This run uses the ASAP7 PDK with modified .lib files. The gates' delay, capacitance and power values were changed, so the results differ from those of the original ASAP7. The other PDK files (.lef, .gds, wire RC) are unchanged.

$ cat src/rtl/max7219_refresh_ctrl.sv
`default_nettype none
// ============================================================================
// Module      : max7219_refresh_ctrl
// Description : Drives a MAX7219 daisy-chain through spi_max7219: init
//               sequence, then intensity + 8 rows from a frame buffer.
// Revision    : 1.0 - initial release
// ============================================================================
module max7219_refresh_ctrl #(
  parameter int NUM_DEVICES   = 20,
  parameter int REFRESH_DELAY = 4000000,
  parameter int DATA_WIDTH    = NUM_DEVICES * 16
) (
  input  logic                           i_Clk,
  input  logic                           i_Rst_n,
  input  logic                           i_Wr_En,
  input  logic [$clog2(NUM_DEVICES)-1:0] i_Wr_Dev,
  input  logic [2:0]                     i_Wr_Row,
  input  logic [7:0]                     i_Wr_Data,
  input  logic [3:0]                     i_Intensity,
  input  logic                           i_Reinit,
  input  logic                           i_SPI_Busy,
  output logic                           o_Data_Valid,
  output logic [DATA_WIDTH-1:0]          o_Data,
  output logic                           o_Frame_Done
);

  localparam int DEV_W = $clog2(NUM_DEVICES);
  localparam int CNT_W = (REFRESH_DELAY < 2) ? 1 : $clog2(REFRESH_DELAY + 1);

  localparam logic [3:0] c_SHUT      = 4'd0;
  localparam logic [3:0] c_DECODE    = 4'd1;
  localparam logic [3:0] c_SCAN      = 4'd2;
  localparam logic [3:0] c_TEST      = 4'd3;
  localparam logic [3:0] c_NORMAL    = 4'd4;
  localparam logic [3:0] c_INTENSITY = 4'd5;
  localparam logic [3:0] c_ROW0      = 4'd6;
  localparam logic [3:0] c_ROW7      = 4'd13;

  typedef enum logic [1:0] {
    ST_ISSUE     = 2'd0,
    ST_WAIT_BUSY = 2'd1,
    ST_WAIT_DONE = 2'd2,
    ST_DELAY     = 2'd3
  } state_t;

  state_t                  state_q, state_d;
  logic [3:0]              cmd_q, cmd_d;
  logic [CNT_W-1:0]        cnt_q, cnt_d;
  logic                    pending_q, pending_d;
  logic                    valid_q, valid_d;
  logic                    done_q, done_d;
  logic [DATA_WIDTH-1:0]   data_q, data_d;
  logic [7:0]              fb_q [NUM_DEVICES][8];

  logic [DATA_WIDTH-1:0]   w_cmd_data;
  logic [2:0]              w_row;
  logic [3:0]              w_row_reg;
  logic                    w_clr_pending;

  assign w_row     = 3'(cmd_q - c_ROW0);
  assign w_row_reg = {1'b0, w_row} + 4'd1;

  // Out-of-range device indices never match any d, so those writes drop out.
  always_ff @(posedge i_Clk or negedge i_Rst_n) begin
    if (!i_Rst_n) begin
      for (int d = 0; d < NUM_DEVICES; d++)
        for (int r = 0; r < 8; r++)
          fb_q[d][r] <= '0;
    end else if (i_Wr_En) begin
      for (int d = 0; d < NUM_DEVICES; d++)
        if (i_Wr_Dev == DEV_W'(d))
          fb_q[d][i_Wr_Row] <= i_Wr_Data;
    end
  end

  always_comb begin
    w_cmd_data = '0;
    for (int d = 0; d < NUM_DEVICES; d++) begin
      case (cmd_q)
        c_SHUT:      w_cmd_data[16*d +: 16] = 16'h0C00;
        c_DECODE:    w_cmd_data[16*d +: 16] = 16'h0900;
        c_SCAN:      w_cmd_data[16*d +: 16] = 16'h0B07;
        c_TEST:      w_cmd_data[16*d +: 16] = 16'h0F00;
        c_NORMAL:    w_cmd_data[16*d +: 16] = 16'h0C01;
        c_INTENSITY: w_cmd_data[16*d +: 16] = {12'h0A0, i_Intensity};
        default:     w_cmd_data[16*d +: 16] = {4'h0, w_row_reg, fb_q[d][w_row]};
      endcase
    end
  end

  always_comb begin
    state_d       = state_q;
    cmd_d         = cmd_q;
    cnt_d         = cnt_q;
    data_d        = data_q;
    valid_d       = 1'b0;
    done_d        = 1'b0;
    w_clr_pending = 1'b0;
    case (state_q)
      ST_ISSUE: begin
        if (pending_q) begin
          cmd_d         = c_SHUT;
          w_clr_pending = 1'b1;
        end else if (!i_SPI_Busy) begin
          data_d  = w_cmd_data;
          valid_d = 1'b1;
          state_d = ST_WAIT_BUSY;
        end
      end
      ST_WAIT_BUSY: begin
        if (i_SPI_Busy) state_d = ST_WAIT_DONE;
      end
      ST_WAIT_DONE: begin
        if (!i_SPI_Busy) begin
          state_d = ST_ISSUE;
          if (cmd_q == c_ROW7) begin
            done_d = 1'b1;
            cmd_d  = c_INTENSITY;
            if (REFRESH_DELAY != 0) begin
              state_d = ST_DELAY;
              cnt_d   = CNT_W'(REFRESH_DELAY);
            end
          end else begin
            cmd_d = cmd_q + 4'd1;
          end
        end
      end
      ST_DELAY: begin
        if (pending_q) begin
          state_d       = ST_ISSUE;
          cmd_d         = c_SHUT;
          w_clr_pending = 1'b1;
        end else if (cnt_q <= CNT_W'(1)) begin
          state_d = ST_ISSUE;
          cnt_d   = '0;
        end else begin
          cnt_d = cnt_q - CNT_W'(1);
        end
      end
      default: state_d = ST_ISSUE;
    endcase
    // A request arriving on the clearing cycle must survive.
    pending_d = (pending_q & ~w_clr_pending) | i_Reinit;
  end

  always_ff @(posedge i_Clk or negedge i_Rst_n) begin
    if (!i_Rst_n) begin
      state_q   <= ST_ISSUE;
      cmd_q     <= c_SHUT;
      cnt_q     <= '0;
      pending_q <= 1'b0;
      valid_q   <= 1'b0;
      done_q    <= 1'b0;
      data_q    <= '0;
    end else begin
      state_q   <= state_d;
      cmd_q     <= cmd_d;
      cnt_q     <= cnt_d;
      pending_q <= pending_d;
      valid_q   <= valid_d;
      done_q    <= done_d;
      data_q    <= data_d;
    end
  end

  assign o_Data_Valid = valid_q;
  assign o_Data       = data_q;
  assign o_Frame_Done = done_q;

endmodule
`default_nettype wire

$ cat config.mk
export PLATFORM = asap7
export DESIGN_NAME = max7219_refresh_ctrl
export DESIGN_NICKNAME = d
export VERILOG_FILES = /design/src/rtl/max7219_refresh_ctrl.sv
export SDC_FILE = /design/constraint.sdc
export NUM_CORES = 2
export LEC_CHECK = 0
export BC_NLDM_LIB_FILES = /design/modified/asap7sc7p5t_AO_RVT_FF_nldm_211120.lib /design/modified/asap7sc7p5t_INVBUF_RVT_FF_nldm_220122.lib /design/modified/asap7sc7p5t_OA_RVT_FF_nldm_211120.lib /design/modified/asap7sc7p5t_SIMPLE_RVT_FF_nldm_211120.lib /design/modified/asap7sc7p5t_SEQ_RVT_FF_nldm_220123.lib
export BUFFER_PORTS_ARGS = -buffer_cell BUFx4_ASAP7_75t_R
export CAP_MARGIN = 20
export CORE_MARGIN = 0.75
export CORE_UTILIZATION = 62
export CORNER = BC
export DETAILED_ROUTE_END_ITERATION = 16
export GPL_TIMING_DRIVEN = 0
export PLACE_DENSITY_LB_ADDON = 0.1
export SETUP_SLACK_MARGIN = 15.0
export SLEW_MARGIN = 20
export SYNTH_ARGS = -nofsm -noshare
export SYNTH_HDL_FRONTEND = slang
export SYNTH_SLANG_ARGS = --single-unit
$ cat constraint.sdc
# times in ps, capacitances in fF
create_clock -name i_Clk -period 285 [get_ports i_Clk]
set_input_delay 28.5 -clock i_Clk [delete_from_list [all_inputs] [get_ports i_Clk]]
set_output_delay 28.5 -clock i_Clk [all_outputs]
set_load 1 [all_outputs]
$ cat asap7_excerpts/config.mk
# Some lines of asap7/config.mk
# A value set with ?= is a default, which the design's own settings replace.
export DONT_USE_CELLS          = *x1p*_ASAP7* *xp*_ASAP7*
export DONT_USE_CELLS          += SDF* ICG*
export MIN_ROUTING_LAYER       ?= M2
export MIN_CLK_ROUTING_LAYER   ?= M4
export MAX_ROUTING_LAYER       ?= M7
$ cat asap7_excerpts/tech.lef
# Some lines of asap7/lef/asap7_tech_1x_201209.lef
LAYER M2
  TYPE ROUTING ;
  DIRECTION HORIZONTAL ;
  WIDTH 0.018 ;
  PITCH 0.045 0.036 ;
END M2
LAYER M3
  TYPE ROUTING ;
  DIRECTION VERTICAL ;
  PITCH 0.036 ;
  WIDTH 0.018 ;
END M3
LAYER M4
  TYPE ROUTING ;
  DIRECTION HORIZONTAL ;
  PITCH 0.048 ;
  WIDTH 0.024 ;
END M4
LAYER M5
  TYPE ROUTING ;
  DIRECTION VERTICAL ;
  PITCH 0.048 ;
  WIDTH 0.024 ;
END M5
LAYER M6
  TYPE ROUTING ;
  DIRECTION HORIZONTAL ;
  PITCH 0.064 ;
  WIDTH 0.032 ;
END M6
LAYER M7
  TYPE ROUTING ;
  DIRECTION VERTICAL ;
  PITCH 0.064 ;
  WIDTH 0.032 ;
  TYPE ROUTING ;
  DIRECTION VERTICAL ;
END M7
# Some lines of asap7/lef/asap7sc7p5t_28_R_1x_220121a.lef
SITE asap7sc7p5t
  CLASS CORE ;
  SIZE 0.054 BY 0.270 ;
END asap7sc7p5t
$ cat asap7_excerpts/setRC.tcl
# Some lines of asap7/setRC.tcl
# kohm/um and fF/um, for estimates until the routed wires are extracted.
set_layer_rc -layer M2 -resistance 4.62311E-02 -capacitance 1.84542E-01
set_layer_rc -layer M3 -resistance 3.63251E-02 -capacitance 1.53955E-01
set_layer_rc -layer M4 -resistance 2.03083E-02 -capacitance 1.89434E-01
set_layer_rc -layer M5 -resistance 1.93005E-02 -capacitance 1.71593E-01
set_layer_rc -layer M6 -resistance 1.18619E-02 -capacitance 1.76146E-01
set_layer_rc -layer M7 -resistance 1.25311E-02 -capacitance 1.47030E-01
set_wire_rc -signal -resistance 3.23151E-02 -capacitance 1.73323E-01
set_wire_rc -clock -resistance 5.13971E-02 -capacitance 1.44549E-01
$ cat asap7_excerpts/modified/cells.lib
/* modified .lib (not the original values) */
/* Excerpt of the modified library that the flow read. Cells: for some kinds of gate, the type with
   the most total area after synthesis. It also covers part of the worst setup path after layout.
   Delay tables are given for some arcs of that path, cut to the rows and columns near its slews and
   loads. Further tables are examples, with their first few index points only. Units and nominal
   conditions, the same in each file, are given once. Everything else is left out. */
/* /design/modified/asap7sc7p5t_AO_RVT_FF_nldm_211120.lib (modified) */
library (asap7sc7p5t_AO_RVT_FF_nldm_211120) {
  delay_model : table_lookup;
  capacitive_load_unit (1,ff);
  leakage_power_unit : "1pW";
  time_unit : "1ps";
  voltage_unit : "1V";
  nom_voltage : 0.77;
  lu_table_template (delay_template_7x7_x1) {
    variable_1 : input_net_transition;
    variable_2 : total_output_net_capacitance;
  }
  power_lut_template (power_template_7x7_x1) {
    variable_1 : input_transition_time;
    variable_2 : total_output_net_capacitance;
  }
  cell (AO21x1_ASAP7_75t_R) {
    area : 0.08748;
    leakage_power () {
      value : 75.4539;
    }
    pin (Y) {
      direction : output;
      function : "(A1 * A2) + (B)";
      internal_power () {
        related_pin : "B";
        when : "(!A1 * !A2)";
        rise_power (power_template_7x7_x1) {
          index_1 ("5, 10, 20");
          index_2 ("0.72, 1.44");
          values ( \
            "0.11958, 0.125206", \
            "0.113839, 0.118468", \
            "0.110477, 0.114673" \
          );
        }
      }
    }
    pin (A1) {
      direction : input;
      capacitance : 0.626208;
    }
    pin (A2) {
      direction : input;
      capacitance : 0.640515;
    }
    pin (B) {
      direction : input;
      capacitance : 0.640808;
    }
  }
  cell (AOI21x1_ASAP7_75t_R) {
    area : 0.11664;
    pin (Y) {
      direction : output;
      function : "(!A1 * !B) + (!A2 * !B)";
      timing () {
        related_pin : "A1";
        timing_sense : negative_unate;
        timing_type : combinational;
        cell_fall (delay_template_7x7_x1) {
          index_1 ("5, 10, 20, 40");
          index_2 ("5.76, 11.52");
          values ( \
            "16.3177, 27.7259", \
            "17.8061, 29.1494", \
            "20.8075, 32.1554", \
            "26.5138, 38.3487" \
          );
        }
      }
    }
    pin (A1) {
      direction : input;
      capacitance : 1.25219;
    }
    pin (A2) {
      direction : input;
      capacitance : 1.10067;
    }
    pin (B) {
      direction : input;
      capacitance : 1.25404;
    }
  }
}
/* /design/modified/asap7sc7p5t_INVBUF_RVT_FF_nldm_220122.lib (modified) */
library (asap7sc7p5t_INVBUF_RVT_FF_nldm_211120) {
  lu_table_template (delay_template_7x7_x1) {
    variable_1 : input_net_transition;
    variable_2 : total_output_net_capacitance;
  }
  cell (BUFx2_ASAP7_75t_R) {
    area : 0.0729;
    leakage_power () {
      value : 92.1973;
    }
    pin (Y) {
      direction : output;
      function : "A";
      timing () {
        related_pin : "A";
        timing_sense : positive_unate;
        timing_type : combinational;
        cell_rise (delay_template_7x7_x1) {
          index_1 ("10, 20, 40");
          index_2 ("11.52, 23.04");
          values ( \
            "31.9694, 49.0502", \
            "35.001, 52.0939", \
            "39.3369, 56.4372" \
          );
        }
      }
    }
    pin (A) {
      direction : input;
      capacitance : 0.530879;
    }
  }
  cell (BUFx4f_ASAP7_75t_R) {
    area : 0.11664;
    pin (Y) {
      direction : output;
      function : "A";
      timing () {
        related_pin : "A";
        timing_sense : positive_unate;
        timing_type : combinational;
        cell_rise (delay_template_7x7_x1) {
          index_1 ("40, 80");
          index_2 ("11.52, 23.04");
          values ( \
            "29.7945, 38.5485", \
            "35.0715, 43.8632" \
          );
        }
      }
    }
    pin (A) {
      direction : input;
      capacitance : 1.00275;
    }
  }
  cell (INVx1_ASAP7_75t_R) {
    area : 0.04374;
    leakage_power () {
      value : 33.2685;
    }
    pin (Y) {
      direction : output;
      function : "!A";
      timing () {
        related_pin : "A";
        timing_sense : negative_unate;
        timing_type : combinational;
        cell_rise (delay_template_7x7_x1) {
          index_1 ("20, 40");
          index_2 ("2.88, 5.76");
          values ( \
            "15.2706, 22.494", \
            "20.3687, 29.0782" \
          );
        }
      }
    }
    pin (A) {
      direction : input;
      capacitance : 0.717902;
    }
  }
}
/* /design/modified/asap7sc7p5t_OA_RVT_FF_nldm_211120.lib (modified) */
library (asap7sc7p5t_OA_RVT_FF_nldm_211120) {
  lu_table_template (delay_template_7x7_x1) {
    variable_1 : input_net_transition;
    variable_2 : total_output_net_capacitance;
  }
  cell (OA21x2_ASAP7_75t_R) {
    area : 0.10206;
    leakage_power () {
      value : 101.818;
    }
    pin (Y) {
      direction : output;
      function : "(A1 * B) + (A2 * B)";
      timing () {
        related_pin : "A1";
        timing_sense : positive_unate;
        timing_type : combinational;
        cell_rise (delay_template_7x7_x1) {
          index_1 ("5, 10, 20");
          index_2 ("1.44, 2.88, 5.76");
          values ( \
            "17.3581, 20.1666, 24.9774", \
            "18.9801, 21.7892, 26.5962", \
            "22.0898, 24.87, 29.6672" \
          );
        }
      }
    }
    pin (A1) {
      direction : input;
      capacitance : 0.544154;
    }
    pin (A2) {
      direction : input;
      capacitance : 0.570671;
    }
    pin (B) {
      direction : input;
      capacitance : 0.559962;
    }
  }
}
/* /design/modified/asap7sc7p5t_SIMPLE_RVT_FF_nldm_211120.lib (modified) */
library (asap7sc7p5t_SIMPLE_RVT_FF_nldm_250407) {
  lu_table_template (delay_template_7x7) {
    variable_1 : input_net_transition;
    variable_2 : total_output_net_capacitance;
  }
  power_lut_template (power_template_7x7) {
    variable_1 : input_transition_time;
    variable_2 : total_output_net_capacitance;
  }
  cell (AND2x2_ASAP7_75t_R) {
    area : 0.08748;
    cell_leakage_power : 125.204;
    leakage_power () {
      value : 125.204;
    }
    pin (Y) {
      direction : output;
      function : "(A * B)";
      timing () {
        related_pin : "A";
        timing_sense : positive_unate;
        timing_type : combinational;
        cell_rise (delay_template_7x7) {
          index_1 ("5, 10, 20");
          index_2 ("1.44, 2.88, 5.76");
          values ( \
            "11.4346, 13.3926, 16.7701", \
            "12.1979, 14.154, 17.527", \
            "13.56, 15.5264, 18.9095" \
          );
        }
      }
    }
    pin (A) {
      direction : input;
      capacitance : 0.52594;
    }
    pin (B) {
      direction : input;
      capacitance : 0.53662;
    }
  }
  cell (NAND2x1_ASAP7_75t_R) {
    area : 0.08748;
    cell_leakage_power : 97.8506;
    leakage_power () {
      value : 97.8506;
    }
    pin (Y) {
      direction : output;
      function : "(!A) + (!B)";
      timing () {
        related_pin : "A";
        timing_sense : negative_unate;
        timing_type : combinational;
        cell_rise (delay_template_7x7) {
          index_1 ("5, 10, 20");
          index_2 ("0.72, 1.44, 2.88");
          values ( \
            "6.1264, 7.70819, 10.7829", \
            "7.42124, 9.01248, 12.1082", \
            "9.7125, 11.6058, 14.8236" \
          );
        }
      }
    }
    pin (A) {
      direction : input;
      capacitance : 0.949502;
    }
    pin (B) {
      direction : input;
      capacitance : 0.950884;
    }
  }
  cell (NOR2x1_ASAP7_75t_R) {
    area : 0.08748;
    cell_leakage_power : 52.7538;
    leakage_power () {
      value : 52.7538;
    }
    pin (Y) {
      direction : output;
      function : "(!A * !B)";
      timing () {
        related_pin : "A";
        timing_sense : negative_unate;
        timing_type : combinational;
        cell_rise (delay_template_7x7) {
          index_1 ("5, 10, 20");
          index_2 ("0.72, 1.44, 2.88");
          values ( \
            "5.01103, 6.40619, 9.13493", \
            "5.91112, 7.35081, 10.0932", \
            "7.07073, 8.78723, 11.8345" \
          );
        }
      }
      internal_power () {
        related_pin : "B";
        rise_power (power_template_7x7) {
          index_1 ("5, 10");
          index_2 ("0.72, 1.44, 2.88");
          values ( \
            "0.611916, 0.626057, 0.637431", \
            "0.596193, 0.607921, 0.623376" \
          );
        }
      }
    }
    pin (A) {
      direction : input;
      capacitance : 1.34001;
    }
    pin (B) {
      direction : input;
      capacitance : 1.35815;
    }
  }
  cell (OR3x1_ASAP7_75t_R) {
    area : 0.08748;
    cell_leakage_power : 105.57;
    leakage_power () {
      value : 105.57;
    }
    pin (Y) {
      direction : output;
      function : "(A) + (B) + (C)";
      timing () {
        related_pin : "A";
        timing_sense : positive_unate;
        timing_type : combinational;
        cell_rise (delay_template_7x7) {
          index_1 ("5, 10, 20");
          index_2 ("0.72, 1.44, 2.88");
          values ( \
            "9.28654, 11.2215, 14.8482", \
            "10.5947, 12.5321, 16.1658", \
            "12.3816, 14.3469, 18.0304" \
          );
        }
      }
    }
    pin (A) {
      direction : input;
      capacitance : 0.666769;
    }
    pin (B) {
      direction : input;
      capacitance : 0.625451;
    }
    pin (C) {
      direction : input;
      capacitance : 0.659193;
    }
  }
  cell (TIEHIx1_ASAP7_75t_R) {
    area : 0.04374;
    cell_leakage_power : 1.1243;
    leakage_power () {
      value : 1.1243;
    }
    pin (H) {
      direction : output;
      function : "1";
    }
  }
  cell (XOR2x2_ASAP7_75t_R) {
    area : 0.16038;
    cell_leakage_power : 134.062;
    leakage_power () {
      value : 134.062;
    }
    pin (Y) {
      direction : output;
      function : "(A * !B) + (!A * B)";
      timing () {
        related_pin : "A";
        timing_sense : non_unate;
        timing_type : combinational;
        cell_rise (delay_template_7x7) {
          index_1 ("5, 10, 20");
          index_2 ("1.44, 2.88, 5.76");
          values ( \
            "18.542, 20.6172, 24.1497", \
            "19.7198, 21.7983, 25.3302", \
            "21.7682, 23.8484, 27.3825" \
          );
        }
      }
    }
    pin (A) {
      direction : input;
      capacitance : 1.07549;
    }
    pin (B) {
      direction : input;
      capacitance : 1.16828;
    }
  }
}
/* /design/modified/asap7sc7p5t_SEQ_RVT_FF_nldm_220123.lib (modified) */
library (asap7sc7p5t_SEQ_RVT_FF_nldm_220123) {
  lu_table_template (delay_template_7x7) {
    variable_1 : input_net_transition;
    variable_2 : total_output_net_capacitance;
  }
  power_lut_template (passive_power_template_7x1) {
    variable_1 : input_transition_time;
  }
  cell (DFFASRHQNx1_ASAP7_75t_R) {
    area : 0.37908;
    leakage_power () {
      value : 223.085;
    }
    pin (QN) {
      direction : output;
      function : "IQN";
      timing () {
        related_pin : "CLK";
        timing_sense : non_unate;
        timing_type : rising_edge;
        cell_fall (delay_template_7x7) {
          index_1 ("10, 20");
          index_2 ("2.88, 5.76");
          values ( \
            "45.3968, 54.4494", \
            "48.0332, 57.0862" \
          );
        }
      }
    }
    pin (CLK) {
      direction : input;
      capacitance : 0.583656;
      internal_power () {
        when : "(!D * !RESETN * !SETN * !QN)";
        rise_power (passive_power_template_7x1) {
          index_1 ("5, 10, 20");
          values ( \
            "0.337845, 0.332957, 0.328222" \
          );
        }
      }
    }
    pin (D) {
      direction : input;
      capacitance : 0.723178;
    }
    pin (RESETN) {
      direction : input;
      capacitance : 0.931374;
    }
    pin (SETN) {
      direction : input;
      capacitance : 1.35077;
    }
    ff (IQN,IQNN) {
      clear : "!SETN";
      clocked_on : "CLK";
      next_state : "!D";
      preset : "!RESETN";
    }
  }
}
The following results are with the modified .lib, not the original.
## Word level (Yosys, flattened, before mapping)

Cells that the tools add are included.

- Flip-flop bits (word level): 1,631
- Input port bits: 25
- Output and inout port bits: 322
- Word-level logic and storage cells: 376

- Add/subtract/negate cells: 4
- Magnitude comparators: 4
- Equal/unequal tests: 36
- Multiplexer cells: 127
- Bitwise operators: 7
- Reductions and logical operators: 31

Operators by type and width:

| cell | count |
|---|---|
| 12-bit one-hot mux with 6 select lines | 20 |
| 64-bit bitwise mux | 20 |
| 8-bit binary-select mux with 3-bit select | 20 |
| 8-bit 2-to-1 mux | 41 |
| 22-bit 2-to-1 mux | 4 |
| 22-bit one-hot mux with 2 select lines | 1 |
| 5-bit by 4-bit equality test with 1-bit output (second input constant) | 8 |
| 2-bit AND reduction | 20 |
| 8-bit demux with 3-bit select | 1 |
| 22-bit by 1-bit less-or-equal comparator with 1-bit output (second input constant) | 1 |
| 22-bit by 1-bit subtractor with 22-bit output (second input constant) | 1 |
| 5-bit by 3-bit equality test with 1-bit output (second input constant) | 4 |
| 5-bit equality test (second input constant) | 4 |
| 2-bit 2-to-1 mux | 7 |
| 4-bit 2-to-1 mux | 3 |
| 2-bit != test (second input constant) | 6 |
| 5-bit by 2-bit equality test with 1-bit output (second input constant) | 2 |
| 4-bit by 2-bit equality test with 1-bit output (second input constant) | 2 |
| 4-bit by 3-bit equality test with 1-bit output (second input constant) | 2 |
| 4-bit >= comparator (second input constant) | 2 |
| 1-bit 2-to-1 mux | 8 |
| 3-bit inverter with 4-bit output | 2 |
| 2-bit one-hot mux with 4 select lines | 1 |
| 4-bit one-hot mux with 2 select lines | 1 |
| other kinds (23) | 28 |

## Longest topological paths before layout

- Depth after elaboration: 6
- Depth in mapped cells: 10
- Mapped depth without buffers: 6

## Least setup slack after synthesis

Ideal clock, no wire load.

- Kind: reg2reg
- Start point: reg cmd_q[2]
- End point: reg data_q[305], in the netlist o_Data[305]
- Library setup time: 14.7 ps
- Arrival time: 190.9 ps
- Required time: 270.3 ps
- Path slack: 79.4 ps
- Cell stages (with the launch flop): 8
- Path buffers: 2
- Clock period less this slack: 205.6 ps
- Cell sequence: DFFASRHQNx1 BUFx3 BUFx2 OA21x2 OA211x2 OA22x2 OR4x1 AOI22x1

- Cells in the longest elaborated chain, start to end: 6
- Elaborated cells between the ends (all ways): 12
- Classes of those cells: add/sub: 1; eq/ne: 5; mux: 4; bitwise: 1; reduce/logical: 1

Ends and longest elaborated chain:

| element | RTL line | source |
|---|---|---|
| start: declaration | 47 | `logic [3:0] cmd_q, cmd_d;` |
| start signal: assignment | 149 | `cmd_q <= c_SHUT;` |
| start signal: assignment | 157 | `cmd_q <= cmd_d;` |
| 3-bit subtractor | 60 | `assign w_row = 3'(cmd_q - c_ROW0);` |
| 3-bit inverter with 4-bit output (not written as such) | 86 | `default: w_cmd_data[16*d +: 16] = {4'h0, w_row_reg, fb_q[d][w_row]};` |
| 8-bit binary-select mux with 3-bit select | 86 |  |
| 8-bit 2-to-1 mux (not written as such) (2 in series) | 86 |  |
| 12-bit one-hot mux with 6 select lines (*) | 79 | `case (cmd_q)` |
| end signal: assignment | 162 | `data_q <= data_d;` |
| end: declaration | 52 | `logic [DATA_WIDTH-1:0] data_q, data_d;` |

Mark *: on every way between the ends. The rest lies on a longest branch, timed or not. The select of a mux whose other input is x is not followed.
A chain may end at the register's enable or synchronous reset.

## Worst setup path in the final report

- Start point: reg cmd_q[2]
- End point: reg data_q[178], in the netlist o_Data[178]

Same word-level chain as after synthesis.

## Cells and area after synthesis, for the excerpt's cell types

Instances and area:

| cell | count | area (µm²) |
|---|---|---|
| DFFASRHQNx1 | 1,475 | 559.143 |
| AO21x1 | 1,193 | 104.364 |
| NOR2x1 | 924 | 80.832 |
| BUFx2 | 655 | 47.750 |
| NAND2x1 | 508 | 44.440 |
| OA21x2 | 389 | 39.701 |
| AND2x2 | 246 | 21.520 |
| INVx1 | 243 | 10.629 |
| AOI21x1 | 71 | 8.281 |
| OR3x1 | 46 | 4.024 |
| BUFx4f | 10 | 1.166 |
| XOR2x2 | 2 | 0.321 |
| TIEHIx1 | 1 | 0.044 |
| other types (33) | 1,431 | 173.269 |
| total | 7,194 | 1,095.483 |

## Worst setup path after layout, arc by arc

With extracted wires. A load is pins plus wire; the timer also models wire resistance, so a delay can differ from the table's value at that load.

- Kind: reg2reg
- Clock arrival at the launching flip-flop: 102.3 ps

Arcs:

| cell | pins | edges | wire delay to the input (ps) | input slew (ps) | fanout | load capacitance (fF) | arc delay (ps) | arrival at the output (ps) |
|---|---|---|---|---|---|---|---|---|
| DFFASRHQNx1 | CLK->QN | rise->fall | 0.0 | 18.2 | 4 | 3.64 | 49.8 | 152.0 |
| INVx1 | A->Y | fall->rise | 0.2 | 29.7 | 5 | 3.02 | 18.1 | 170.3 |
| BUFx2 | A->Y | rise->rise | 0.2 | 23.6 | 10 | 12.25 | 35.8 | 206.3 |
| BUFx4f | A->Y | rise->rise | 1.7 | 46.8 | 10 | 16.85 | 32.6 | 240.7 |
| AO32x1 | A1->Y | rise->rise | 4.3 | 37.4 | 2 | 2.05 | 27.9 | 272.9 |
| AOI21x1 | A1->Y | rise->fall | 0.1 | 18.7 | 3 | 8.83 | 24.9 | 298.0 |
| BUFx10 | A->Y | fall->fall | 3.1 | 49.3 | 5 | 16.84 | 31.9 | 333.0 |
| AOI22x1 | B1->Y | fall->rise | 17.3 | 56.7 | 1 | 1.07 | 18.7 | 369.0 |

- Arrival time: 369.1 ps
- Required time: 368.4 ps
- Path slack: -0.7 ps

The following results are with the modified .lib, not the original.
==> flow_metrics.py <==
metrics = {
    "die": {
        "die_y_um": 43.5,
        "coreArea_mm2": 0.00176,
        "ioPinCount": 347,
        "dieWidth_um": 43.5,
        "start_util_pct": 62.3,
        "num_rows": 155,
        "die_area_mm2": 0.00190,
    },
    "layout": {
        "drive_gt1_share_pct": 26.3,
        "areaGrowthSynthToFinish_pct": 14.6,
        "multiInputGateArea_um2": 454,
        "layout.cells.non_filler": 9651,
        "num-nets-final": 9217,
        "antenna_cells": 0,
        "seq_area_um2": 559,
        "fillers": 8909,
    },
    "sta": {
        "fin_crit_ps": 286,
        "setup-violations-final": 1,
        "worst_pin_slew_ps": 282,
        "drv_slew": 0,
        "whs_ps": 6.38,
        "clock-skew-final_ps": 12.4,
        "rsz0062_at_grt": "yes",
        "slew_headroom_pct": 11.8,
        "final-hold-violation-count": 0,
        "period_share_pct": 100,
        "worst_slack_ps": -0.748,
        "fmax_ghz": 3.50,
    },
    "clock_network": {
        "htree_levels": 3,
        "clk_pin_slew_ps": 19,
        "cts-buffers-inserted": 85,
        "clk_path_buf_depth": 3,
        "insertion_delay_ps": 105,
        "cts_tree": "built",
        "cts.sinks": 1475,
        "cts-root-buf": "BUFx8",
    },
    "yosys": {
        "syn_area_per_cell_um2": 0.152,
        "ys_types": 46,
        "seq_area_frac_synth_pct": 51.0,
        "synth_cells": 7194,
        "synth_area_mm2": 0.00110,
        "ys_warn_count": 1,
        "ys_ff_latch": 1475,
    },
    "grt": {
        "grt_pass1_wl_mm": 55.4,
        "grt_max_degree": 114,
        "overflow": 0,
        "grt_usage_pct": 25.6,
        "grt_pass1_vias": 73100,
    },
    "status": {
        "status": "finished, violations left",
        "violations": "negative setup slack",
    },
    "routing": {
        "vias": 90500,
        "wl_mm": 42.0,
        "wl_per_cell_um": 4.35,
        "drc_errors": 0,
        "via_per_inst": 9.38,
        "drt_iter0_drc": 3627,
        "first_pass_iters": 8,
        "ant_nets": 0,
    },
    "critical_path": {
        "cp_cell_sequence": "INVx1, BUFx2, BUFx4f, AO32x1, AOI21x1, BUFx10, AOI22x1",
        "regToRegSetupSlack_ps": -0.7,
        "crit_fanout": 10,
        "slowest_stage": "DFFASRHQNx1",
        "slowest_delay_ps": 50,
        "startpoint_type": "register",
        "path_buf_inv": 4,
        "worstPathRequired_ps": 368,
        "worstPathArrival_ps": 369,
        "crit_family": "buffers and inverters",
        "worstSetupPathType": "reg2reg",
        "end_kind": "register",
    },
    "place": {
        "portBuffers": 255,
        "place_congestion": 0.720,
        "place_inst": 9407,
        "post-place-ws_ps": -111,
        "hpwl_mm": 28.8,
    },
    "pwr": {
        "p_leak_uw": 0.791,
        "ir_drop_mv": 12.1,
        "power.density_mw_per_mm2": 17700,
    },
    "flow_run": {
        "max_cap_violations": 0,
    },
    "min_path": {
        "hp-class": "in2reg",
    },
}
[routing by layer]
layer	wire length (um)	GRT usage, %
M6	556	0.465
M5	3160	11.0
M7	25	0.0436
M2	9270	50.4
M3	18400	47.5
M4	10600	19.5
[where the power goes]
part / internal (uW) / switching [uW]
clock: 2390 / 3260
combinational: 2890 / 4980
sequential: 8010 / 724
total: 13300 / 8960
[through the flow]
step / power (uW) / util (%) / instance area (um^2) / TNS, ps
CTS: 21700 / 71.1 / 1250 / 0
global route: 22300 / 71.4 / 1260 / 0
detailed placement: 16300 / 68.7 / 1210 / -21962
floorplan: 13500 / - / 1160 / 0
global placement: 16900 / 68.3 / 1200 / -1483070
finish: 22300 / 71.4 / 1260 / -0.748
[cells by family (layout without fill, tap and decap cells)]
| group | after synthesis | after routing | share of synthesized area (%) |
|---|---|---|---|
| AOI/OAI and AO/OA | 2589 | 2589 | 24.9 |
| xor gates and xnor gates | 3 | 3 | 0.0439 |
| buffers and inverters | 1114 | 1630 | 7.49 |
| DFF | 1475 | 1475 | 51.0 |
| other | 2 | 1555 | 0.00799 |
| and+or+nand+nor | 2011 | 2011 | 16.5 |
[path summary, 6_finish.rpt]
kind                                             from                 endpoint  depth (start not counted)
worst max-delay path             cmd_q[2]$_DFFE_PN0P_  o_Data[178]$_DFFE_PN0P_                          7
worst min-delay path                     i_Wr_Data[2]   fb_q[1106]$_DFFE_PN0P_                          4
worst max register to register   cmd_q[2]$_DFFE_PN0P_  o_Data[178]$_DFFE_PN0P_                          7
worst min register to register  fb_q[668]$_DFFE_PN0P_    fb_q[668]$_DFFE_PN0P_                          1
max in group asynchronous                     i_Rst_n    o_Data[1]$_DFFE_PN0P_                          9
min in group asynchronous                     i_Rst_n    fb_q[569]$_DFFE_PN0P_                          5
[what timing repair did]
action | CTS | global route
hold endpoints to repair | 818 | 0
pin swaps | 1 | 0
setup endpoints to repair | 145 | 324
hold buffers | 70 | 0
setup buffers | 1 | 0
gates cloned | 3 | 11
[layout by cell type, fill, tap and decap left out, types with 109 or more instances in the layout]
| cell type | synthesis | final |
|---|---|---|
| INVx1 | 243 | 241 |
| AND2x2 | 246 | 245 |
| AND3x1 | 138 | 138 |
| TIEHIx1 | 1 | 1475 |
| NOR2x1 | 924 | 924 |
| AO32x1 | 109 | 109 |
| OA211x2 | 236 | 236 |
| OAI21x1 | 199 | 199 |
| BUFx3 | 136 | 174 |
| NAND2x1 | 508 | 508 |
| AO21x1 | 1193 | 1192 |
| BUFx2 | 655 | 680 |
| BUFx4 | 1 | 266 |
| DFFASRHQNx1 | 1475 | 1475 |
| OA21x2 | 389 | 389 |
[state kept, by name (all words and copies together), names as in the netlist]
register      flops
o_Data_Valid      1
cnt_q            22
fb_q           1280
cmd_q             4
pending_q         1
o_Data          164
o_Frame_Done      1
state_q           2
[synthesized netlist by cell type (all sizes together)]
cell / n / area share, %
DFFASRHQN: 1475 / 51
AO21: 1198 / 9.6
NOR2: 924 / 7.4
BUF: 865 / 6.5
NAND2: 509 / 4.1
OA21: 389 / 3.6
AND2: 293 / 2.6
INV: 249 / 1.0
OA211: 236 / 2.5
OAI21: 199 / 2.1
AND3: 138 / 1.1
AO32: 109 / 1.2
AO221: 91 / 1.2
OAI22: 90 / 1.2
AOI21: 71 / 0.76
AO22: 70 / 0.84
OA22: 58 / 0.77
AND4: 48 / 0.45
OR3: 46 / 0.37
OA222: 37 / 0.59
AOI22: 34 / 0.45
OR4: 20 / 0.19
OR2: 19 / 0.15
AND5: 9 / 0.13
AOI211: 4 / 0.064
OR5: 3 / 0.032
AO211: 2 / 0.043
NAND3: 2 / 0.029
XOR2: 2 / 0.029
AO31: 1 / 0.021
TIEHI: 1 / 0.0040
TIELO: 1 / 0.0040
XNOR2: 1 / 0.015
[worst min-delay path: stages]
cell	delay, ps
BUFx2	12
BUFx2	27
BUFx2	35
AO21x1	20
[area by class of cell]
class,count,share of cell area (%)
plain buffers,865,5.73
clock buffers,120,2.59
clock inverters,38,0.400
inverters,249,0.882
multi-input cells,4603,36.2
flip-flops and latches,1475,44.6
well taps,388,0.901
tie cells,1555,5.42
repair buffers,358,3.33
Note: power is estimated with default switching activity, not from simulation.
